===== config.mk =====
export PLATFORM = ihp-sg13g2
export DESIGN_NAME = seq_shift
export DESIGN_NICKNAME = d
export VERILOG_FILES = /design/src/rtl/seq_shift.sv
export SDC_FILE = /design/constraint.sdc
export NUM_CORES = 1
export LEC_CHECK = 0
export BUFFER_PORTS_ARGS = -buffer_cell sg13g2_buf_4
export CORE_ASPECT_RATIO = 1.4
export CORE_UTILIZATION = 55
export CTS_BUF_LIST = sg13g2_buf_4 sg13g2_buf_8
export CTS_CLUSTER_SIZE = 5
export DETAILED_ROUTE_END_ITERATION = 10
export HOLD_SLACK_MARGIN = 0.05
export PLACE_DENSITY_LB_ADDON = 0.05
export RECOVER_POWER = 100
export REMOVE_ABC_BUFFERS = 1
export SLEW_MARGIN = 20
export SYNTH_ARGS = -nofsm -noshare
export SYNTH_HDL_FRONTEND = slang
export SYNTH_SLANG_ARGS = --single-unit

===== constraint.sdc =====
create_clock -name clk -period 1.6 [get_ports clk]
set_input_delay 0.32 -clock clk [delete_from_list [all_inputs] [get_ports clk]]
set_output_delay 0.32 -clock clk [all_outputs]
set_load 0.1 [all_outputs]

===== src/rtl/seq_shift.sv =====
// seq_shift: multi-cycle logical shifter that moves the operand one bit per clock
module seq_shift #(
  parameter logic [3:0] SLL = 4'b0011,
  parameter logic [3:0] SRL = 4'b0100
) (
  input  logic        clk,
  input  logic        reset,
  input  logic        start,
  input  logic [31:0] dataA,
  input  logic [31:0] dataB,
  input  logic [3:0]  signal,
  output logic        busy,
  output logic        done,
  output logic [31:0] dataOut
);
  typedef enum logic [1:0] {IDLE, SHIFT, DONE} state_t;
  state_t state, state_nxt;
  logic [31:0] shift_reg, shifted;
  logic [4:0] count;
  logic [3:0] op;
  logic accept, unused_b;
  always_comb begin
    accept = start && state != SHIFT;
    shifted = (op == SLL && SLL != SRL) ? {shift_reg[30:0], 1'b0} : {1'b0, shift_reg[31:1]};
    state_nxt = accept ? (dataB[4:0] == 5'd0 ? DONE : SHIFT)
              : state == SHIFT ? (count == 5'd1 ? DONE : SHIFT) : IDLE;
    unused_b = ^dataB[31:5];
  end
  always_ff @(posedge clk) begin
    if (reset) begin
      state <= IDLE;
      shift_reg <= '0;
      count <= '0;
      op <= '0;
      dataOut <= '0;
    end else begin
      state <= state_nxt;
      if (accept) begin
        shift_reg <= dataA;
        count <= dataB[4:0];
        op <= signal;
      end else if (state == SHIFT) begin
        shift_reg <= shifted;
        count <= count - 5'd1;
      end
      if (state_nxt == DONE) dataOut <= accept ? dataA : shifted;
    end
  end
  assign busy = state == SHIFT;
  assign done = state == DONE;
endmodule


==> flow_summary.json, run 1 <==
{
  "status": "complete, but fails checks",
  "violations": "fanout limit",
  "cp_max_fo": 8,
  "drv_fanout": 1,
  "critPathLaunchType": "flip-flop",
  "clkTransAtPathRegs_ns": 0.03,
  "cp.arrival_ns": 1.17,
  "synthCells": 580,
  "synth-seq-cells": 75,
  "drtIter0Drc": 443,
  "ir_worst_vdd_mv": 5.13,
  "diodes": 0,
  "min_path_type": "primary input to flip-flop",
  "synth-simple-area-share": 0.256,
  "drt_first_pass_iters": 5,
  "finClkSkew_ns": 0.00668,
  "tapCellCount": 0,
  "grt_overflow_total": 0,
  "criticalPathCategory": "flip-flop to primary output",
  "yosys_most_used_dff": "dfrbpq_1",
  "synth_xor_area_frac": 0,
  "syn_avg_cell_area_um2": 14.7,
  "metal3_length_um": 7570,
  "grt_max_degree": 17,
  "ys_warn_count": 1,
  "drv_slew": 0,
  "critPathMaxStageDelay_ns": 0.22,
  "routedWlPerCell_um": 24.1,
  "wl_metal4_um": 1150,
  "cts_resized": 0,
  "cp-end-kind": "primary output",
  "viasPerCell": 6.04,
  "post-route-drc-count": 0,
  "die-height_um": 182,
  "crit_path_frequent_cell": "buf_4",
  "hpwl_um": 15100,
  "placed_cell_area_um2": 10400,
  "yosysSeqAreaShare": 0.431,
  "cp_data_required_time_ns": 1.28,
  "numCtsBuffers": 17,
  "synth_comb_area_leader": "simple AND/OR/NAND/NOR gates",
  "rows": 38,
  "slew_headroom": 0.825,
  "cts_tree": "done",
  "cts.path.max_buffers": 2,
  "dr_total_vias": 4736,
  "cts.sinks": 75,
  "setup_viol": 0,
  "path_cells": "nand2b_2 > buf_4 > inv_4 > buf_1 > buf_4",
  "antenna_found_initial": 0,
  "finalWeightedCongestion": 0.489,
  "grt_pass1_vias": 4663,
  "routed_wl_um": 18900,
  "power_density_nw_per_um2": 440,
  "fmax_mhz": 673,
  "start_util": 0.567,
  "nets": 852,
  "fin_crit_sh": 0.928,
  "holdBufCountCts": 0,
  "final_cell_area_um2": 10500,
  "antenna_left": 0,
  "yosys.cell_types.count": 28,
  "cts_setup_buffers": 0,
  "drive_above_1_share": 0.102,
  "leakage_nw": 325,
  "synth_compound_area_frac": 0.200,
  "track_usage": 0.104,
  "layout-area-overhead-vs-synth_pct": 23.7,
  "die_x_um": 140,
  "worst_skew_pair.late_latency_ns": 0.23,
  "dieArea_um2": 25500,
  "top_layer_used": "Metal5",
  "tns_ns": 0,
  "hold_viol_final": 0,
  "fin_crit_ns": 1.49,
  "wl_metal2_um": 10100,
  "critPathSlowestCell": "buf_4",
  "grt_first_pass_wirelength_um": 30300,
  "htree_levels": 4,
  "cts_root_buf": "buf_8",
  "rsz0062_at_grt": "false",
  "syn_area_um2": 8520,
  "worst_pin_slew_ns": 0.438,
  "port_buffers": 77,
  "max-cap-violations": 0,
  "core_area_um2": 15000,
  "ios": 105,
  "synthMuxAreaShare": 0.00213
}
-- synth_stat cells, types with 2 or more instances --
master / number / area, µm²
nor2_1: 10 / 72.6
o21ai_1: 36 / 327
buf_8: 3 / 70.8
inv_1: 65 / 354
nor4_2: 2 / 43.5
nand2b_1: 4 / 36.3
nand3_1: 90 / 816
nor2_2: 2 / 21.8
nor2b_1: 4 / 36.3
buf_4: 8 / 116
dfrbpq_1: 75 / 3670
a221oi_1: 32 / 464
a21oi_1: 13 / 118
and3_1: 2 / 25.4
a21o_1: 59 / 749
a22oi_1: 4 / 43.4
buf_2: 13 / 118
nand2_1: 13 / 94.3
nor4_1: 32 / 348
or4_1: 3 / 43.5
and2_1: 60 / 544
buf_1: 37 / 269
nor3_1: 8 / 72.6
-- final timing paths --
kind / start / to / slack (ns) / cells past startpoint
worst min-delay path: signal[0] / op[0] / 0.26 / 3
worst max register to register: state[1] / dataOut[2] / 0.16 / 7
worst min register to register: dataOut[0] / dataOut[0] / 0.30 / 2
worst max-delay path: state[1] / busy / 0.11 / 5
-- cells in the final DEF (no fill, tap or decap) --
master,count
buf_1,110
or3_1,1
nor2b_1,4
dfrbpq_1,75
buf_8,20
inv_4,1
a22oi_1,4
a21oi_1,13
a21o_1,59
nor4_1,33
nand2b_2,1
buf_2,8
tiehi,75
nand2_1,13
or2_1,1
mux2_1,1
or4_1,3
nor3_1,8
nor2_2,1
and2_1,60
o21ai_1,36
nand2b_1,3
a221oi_1,32
and3_1,2
buf_4,48
nand3_1,90
nor2_1,11
nor4_2,1
inv_1,70
-- per-stage QoR --
| stage | cells | setup slack (ns) | power (mW) | hold WS, ns | utilization |
|---|---|---|---|---|---|
| floorplan | 593 | -0.564 | 3.10 | 0.274 | - |
| global placement | 762 | 0.131 | 3.37 | 0.289 | 0.693 |
| detailed placement | 762 | 0.131 | 3.38 | 0.300 | 0.693 |
| CTS | 784 | 0.0436 | 4.69 | 0.248 | 0.721 |
| global route | 784 | 0.0318 | 4.82 | 0.245 | 0.701 |
| finish | 784 | 0.115 | 4.64 | 0.262 | 0.701 |
-- final cells by class --
| class | instances | area, µm² |
|---|---|---|
| timing repair buffer | 169 | 1640 |
| fill | 811 | 4490 |
| clock buffer | 17 | 401 |
| inverter | 66 | 365 |
| tie | 75 | 544 |
| multi-input combinational | 377 | 3890 |
| clock inverter | 5 | 27.2 |
| sequential | 75 | 3670 |
-- cells by family (layout without fill, tap and decap cells) --
logic type,after synthesis,in the layout
AND/OR/NAND/NOR,232,232
AO/OA/AOI/OAI,144,144
buffers and inverters,127,257
flip-flops,75,75
other,1,75
multiplexers,1,1
-- critical path, delay by kind of cell (launching register included) --
kind                   cells  cell delay (ns)
DFF                        1             0.17
and+or+nand+nor            1             0.16
buffers and inverters      4             0.59
-- report_power, final --
group	internal (mW)	switching (mW)	total, mW
sequential	2.68	0.0526	2.73
combinational	0.231	0.384	0.615
clock	0.781	0.511	1.29
total	3.69	0.948	4.64
-- routing by layer --
layer / vias to the layer above / global-route usage
Metal1: 2426 / -
Metal2: 2076 / 0.282
Metal3: 228 / 0.148
Metal4: 6 / 0.00288
Metal5: - / 0
Power figures use the tool's default switching activity.
==> run 2: changes to the inputs <==
ABC_AREA = 1   (was default)
CELL_PAD_IN_SITES_DETAIL_PLACEMENT = 0   (was default)
CELL_PAD_IN_SITES_GLOBAL_PLACEMENT = 1   (was default)
CORE_MARGIN = 24   (was default)
CORE_UTILIZATION = 43   (was 55)
==> run 2 against run 1 <==
  * The run still ends with fanout limit unresolved
  * Total power up 2.3%
  * Synthesized cell count up 7.9%
  * Synthesized area down 5.5%
  * Clock power about the same
  * Global-route usage down 3.2 points
  * Sequential cell count unchanged
  * Fmax up 7.8%
  * Via count down 11%
  * Worst hold slack worse by 0.019 ns
==> flow_summary.json, run 2 <==
{
  "synth_top_area_frac": 0.457,
  "cts_setup_buffers": 0,
  "status": "complete, but fails checks",
  "cts_resized": 0,
  "diodes": 0,
  "drt_first_pass_iters": 4,
  "cts_root_buf": "buf_8",
  "synthCells": 626,
  "synth_most_common_cell": "nor2_1",
  "drv_slew": 0,
  "hold_viol_final": 0,
  "critPathSlowestCell": "buf_1",
  "critPathMaxStageDelay_ns": 0.21,
  "ir_worst_vdd_mv": 5.12,
  "final_cell_area_um2": 9900,
  "wl_metal4_um": 243,
  "grt_first_pass_wirelength_um": 27900,
  "worst_pin_slew_ns": 0.434,
  "violations": "fanout limit",
  "wl_metal2_um": 9730,
  "antenna_found_initial": 0,
  "leakage_nw": 552,
  "drv_fanout": 1,
  "yosys-top-cells-area": "dfrbpq_1 46%, nor2_1 12%, nand2_1 12%",
  "finalWeightedCongestion": 0.538,
  "post-route-util": 0.542,
  "final_cell_mix": "136 x nor2_1, 136 x nand2_1, 99 x buf_1, 96 x nand3_1, 79 x inv_1",
  "cp-end-kind": "flip-flop",
  "yosysTopAreaCell": "dfrbpq_1",
  "port_buffers": 77,
  "path_cells": "inv_1 > nand2_2 > inv_1 > nor2_1 > inv_1 > buf_1 > o21ai_1 > a21oi_1 > nor2_1",
  "die-height_um": 210,
  "grt_overflow_total": 0,
  "cts.sinks": 75,
  "numCtsBuffers": 17,
  "clkTransAtPathRegs_ns": 0.03,
  "worst_skew_pair.late_latency_ns": 0.23,
  "drtIter0Drc": 180,
  "htree_levels": 4,
  "synth-seq-cells": 75,
  "yosysSeqAreaShare": 0.457,
  "dieArea_um2": 34300,
  "start_util": 0.440,
  "antenna_left": 0,
  "die_x_um": 164,
  "cp_data_required_time_ns": 1.71,
  "grt_pass1_vias": 4364,
  "syn_area_um2": 8050,
  "nets": 894,
  "fmax_mhz": 726,
  "crit_path_frequent_cell": "inv_1",
  "cp_max_fo": 8,
  "routedWlPerCell_um": 21.2,
  "cp.arrival_ns": 1.49,
  "holdBufCountCts": 0,
  "ys_warn_count": 1,
  "fin_ws_ns": 0.222,
  "grt_max_degree": 17,
  "setup_viol": 0,
  "synth_common_cells": "136 x nor2_1, 133 x nand2_1, 96 x nand3_1",
  "yosys.cell_types.count": 23,
  "fin_crit_sh": 0.861,
  "rsz0062_at_grt": "false",
  "criticalPathCategory": "flip-flop to flip-flop",
  "track_usage": 0.0722,
  "tapCellCount": 0,
  "final_cells": 826,
  "finClkSkew_ns": 0.00340,
  "yosys_most_used_dff": "dfrbpq_1",
  "pre_cts_slack_ns": 0.248,
  "core_area_um2": 18300,
  "max-cap-violations": 0,
  "cts_tree": "done",
  "layout-area-overhead-vs-synth_pct": 23.1,
  "top_layer_used": "Metal4",
  "fin_crit_ns": 1.38,
  "finalHoldWorstSlack_ns": 0.243,
  "dr_total_vias": 4234,
  "drive_above_1_share": 0.0835,
  "placed_cell_area_um2": 9750,
  "post-route-drc-count": 0,
  "dp.cells": 804,
  "metal3_length_um": 7530,
  "slew_headroom": 0.827,
  "rows": 42,
  "cts.path.max_buffers": 2,
  "syn_avg_cell_area_um2": 12.9,
  "critPathLaunchType": "flip-flop",
  "power_density_nw_per_um2": 479,
  "min_path_type": "primary input to flip-flop",
  "hpwl_um": 14000,
  "ios": 105,
  "routed_wl_um": 17500,
  "viasPerCell": 5.13
}
-- run 2: area by class of cell --
class	instances	area (µm²)
Clock buffer	17	401
Sequential cell	75	3670
Tie cell	75	544
Multi-Input combinational cell	432	3450
Fill cell	1158	8380
Timing Repair Buffer	146	1380
Inverter	76	425
Clock inverter	5	27.2
-- run 2: path summary, 6_finish.rpt --
path,start,to,depth (start not counted),slack [ns]
max,state[1],count[0],9,0.22
min reg2reg,op[3],op[3],2,0.30
max reg2reg,state[1],count[0],9,0.22
min,reset,dataOut[0],2,0.24
-- run 2: power by group --
part	internal [mW]	switching (mW)
registers	2.71	0.0459
logic	0.221	0.467
clock network	0.782	0.527
total	3.71	1.04
-- run 2: critical path: cells and delay by family (launching register included) --
family	cells	cell delay (ns)
AND/OR/NAND/NOR	3	0.31
buffers and inverters	4	0.56
AO/OA/AOI/OAI	2	0.23
flip-flops	1	0.17
-- run 2: routing by layer --
metal   global-route usage  up-vias
Metal1                   -     2328
Metal2               0.184     1853
Metal3               0.112       53
Metal4                   0        0
Metal5                   0        -
-- run 2: through the flow --
step	setup TNS, ns	power, mW
after floorplan	-10.59	3.24
after global placement	0	3.48
after detailed placement	0	3.49
after CTS	0	4.82
after global routing	0	4.96
final	0	4.75
-- run 2: kinds of logic after synthesis --
| kind of cell | synth area share |
|---|---|
| AOI/OAI and AO/OA | 0.0607 |
| other | 0.000902 |
| buffers and inverters | 0.112 |
| DFF | 0.457 |
| and+or+nand+nor | 0.368 |
| xor gates and xnor gates | 0.00180 |
==> run 3: changes to the inputs <==
CELL_PAD_IN_SITES_DETAIL_PLACEMENT = 2   (was 0)
CELL_PAD_IN_SITES_GLOBAL_PLACEMENT = 2   (was 1)
CORE_UTILIZATION = 34   (was 43)
==> run 3 against run 2 <==
  * The flow still finishes with violations (fanout limit)
  * Clock power about the same
  * Sequential power about the same
  * Worst hold slack improved by 0.0023 ns
  * Final cell count increased by 0.24%
  * Register-to-register slack got worse by 0.03 ns
  * Critical path type unchanged
  * Largest cell class unchanged
  * Largest power group unchanged
==> flow_summary.json, run 3 (synthesis results as in run 2) <==
{
  "grt_pass1_vias": 4877,
  "fin_crit_sh": 0.877,
  "r2r-start": "state[0]",
  "criticalPathCategory": "flip-flop to flip-flop",
  "max-cap-violations": 0,
  "power_frac_seq": 0.574,
  "slew_headroom": 0.813,
  "cts.path.max_buffers": 2,
  "reg2reg_slack_ns": 0.20,
  "fin_crit_ns": 1.40,
  "swShare": 0.226,
  "diodes": 0,
  "cp.arrival_ns": 1.51,
  "numCtsBuffers": 17,
  "ff2ff_path_depth": 8,
  "finalWeightedCongestion": 0.522,
  "grt_overflow_total": 0,
  "cp_data_required_time_ns": 1.70,
  "fmax_mhz": 712,
  "dr_total_vias": 4281,
  "r2r-end": "shift_reg[10]",
  "pre_cts_slack_ns": 0.177,
  "worstHoldEndpoint": "dataOut[0]",
  "grt_first_pass_wirelength_um": 32700,
  "final_cell_mix": "136 x nor2_1, 136 x nand2_1, 103 x buf_1, 96 x nand3_1, 77 x inv_1",
  "hpwl_um": 16400,
  "start_util": 0.349,
  "htree_levels": 4,
  "hp-start": "reset",
  "final.fill_count": 1670,
  "p_clk_frac": 0.276,
  "leakage_nw": 831,
  "drtIter0Drc": 183,
  "cts_resized": 0,
  "post-route-util": 0.432,
  "cts_root_buf": "buf_8",
  "tapCellCount": 0,
  "drv_slew": 0,
  "combPwrFrac": 0.150,
  "ios": 105,
  "clkTransAtPathRegs_ns": 0.03,
  "cts_tree": "done",
  "drv_fanout": 1,
  "status": "complete, but fails checks",
  "routedWlPerCell_um": 24.9,
  "multiInputGateArea_um2": 3450,
  "intPower_mw": 3.71,
  "p_switching_mw": 1.09,
  "hold_viol_final": 0,
  "nets": 896,
  "finClkSkew_ns": 0.00438,
  "cp_max_fo": 8,
  "finalHoldWorstSlack_ns": 0.245,
  "cp-end-kind": "flip-flop",
  "min_path_type": "primary input to flip-flop",
  "holdBufCountCts": 0,
  "antenna_left": 0,
  "die-height_um": 230,
  "fin_ws_ns": 0.196,
  "routed_wl_um": 20600,
  "critPathLaunchType": "flip-flop",
  "antenna_found_initial": 0,
  "track_usage": 0.0713,
  "drt_first_pass_iters": 4,
  "cts_setup_buffers": 0,
  "drive_above_1_share": 0.0833,
  "rsz0062_at_grt": "false",
  "die_x_um": 178,
  "dieArea_um2": 40900,
  "core_area_um2": 23000,
  "ir_worst_vdd_mv": 4.99,
  "worst_skew_pair.late_latency_ns": 0.23,
  "worst_pin_slew_ns": 0.468,
  "post-route-drc-count": 0,
  "power_density_nw_per_um2": 483,
  "rows": 47,
  "setup_viol": 0,
  "cts.sinks": 75,
  "violations": "fanout limit",
  "regArea_um2": 3670,
  "port_buffers": 77,
  "viasPerCell": 5.17,
  "grt_max_degree": 17,
  "layout-area-overhead-vs-synth_pct": 23.5,
  "holdPathStages": 2
}
==> run 3: metal layers <==
layer / up-vias / routed length, µm / global-route usage / share of wire
Metal3: 22 / 8470 / 0.104 / 0.41
Metal5: - / 0 / 0 / 0
Metal4: 0 / 96 / 0 / 0.0047
Metal1: 2333 / - / - / -
Metal2: 1926 / 12000 / 0.191 / 0.58
==> run 3: how the worst max path moves through the flow <==
stage	to	from	cells after the start
3_5_place_dp	dataOut[12]	dataB[1]	10
6_report	shift_reg[10]	state[0]	8
5_1_grt	dataOut[10]	state[0]	9
3_3_place_gp	dataOut[12]	dataB[1]	10
4_1_cts	shift_reg[10]	state[1]	8
2_1_floorplan	count[0]	state[1]	8
==> run 3: power by group through the flow <==
stage               Combinational [mW]  Sequential (mW)  Clock (mW)
global route                     0.809             2.76        1.44
floorplan                        0.358             2.88           0
CTS                              0.758             2.76        1.36
finish                           0.721             2.75        1.32
detailed placement               0.749             2.78           0
global placement                 0.726             2.77           0
==> run 3: layout make-up <==
type                            count  area share
Clock inverter                      5     0.00274
Sequential cell                    75       0.370
Inverter                           76      0.0431
Multi-Input combinational cell    432       0.348
Tie cell                           75      0.0548
Timing Repair Buffer              148       0.142
Clock buffer                       17      0.0403
==> run 3: metrics by stage <==
step	area (µm²)	power [mW]	cells	setup TNS [ns]
3_3_place_gp	9780	3.50	806	0
4_1_cts	10200	4.88	828	0
5_1_grt	9940	5.01	828	0
2_1_floorplan	8120	3.24	658	-10.59
3_5_place_dp	9780	3.53	806	0
6_report	9940	4.80	828	0
==> run 3: worst max-delay path: stages, from the launching register on <==
cell and delay, ns:
dfrbpq_1 0.19, nand2_2 0.09, nand2_1 0.16, buf_1 0.25, buf_1 0.23, nand3_1 0.16
nand2_1 0.09, nor2_1 0.05, nor2_1 0.07
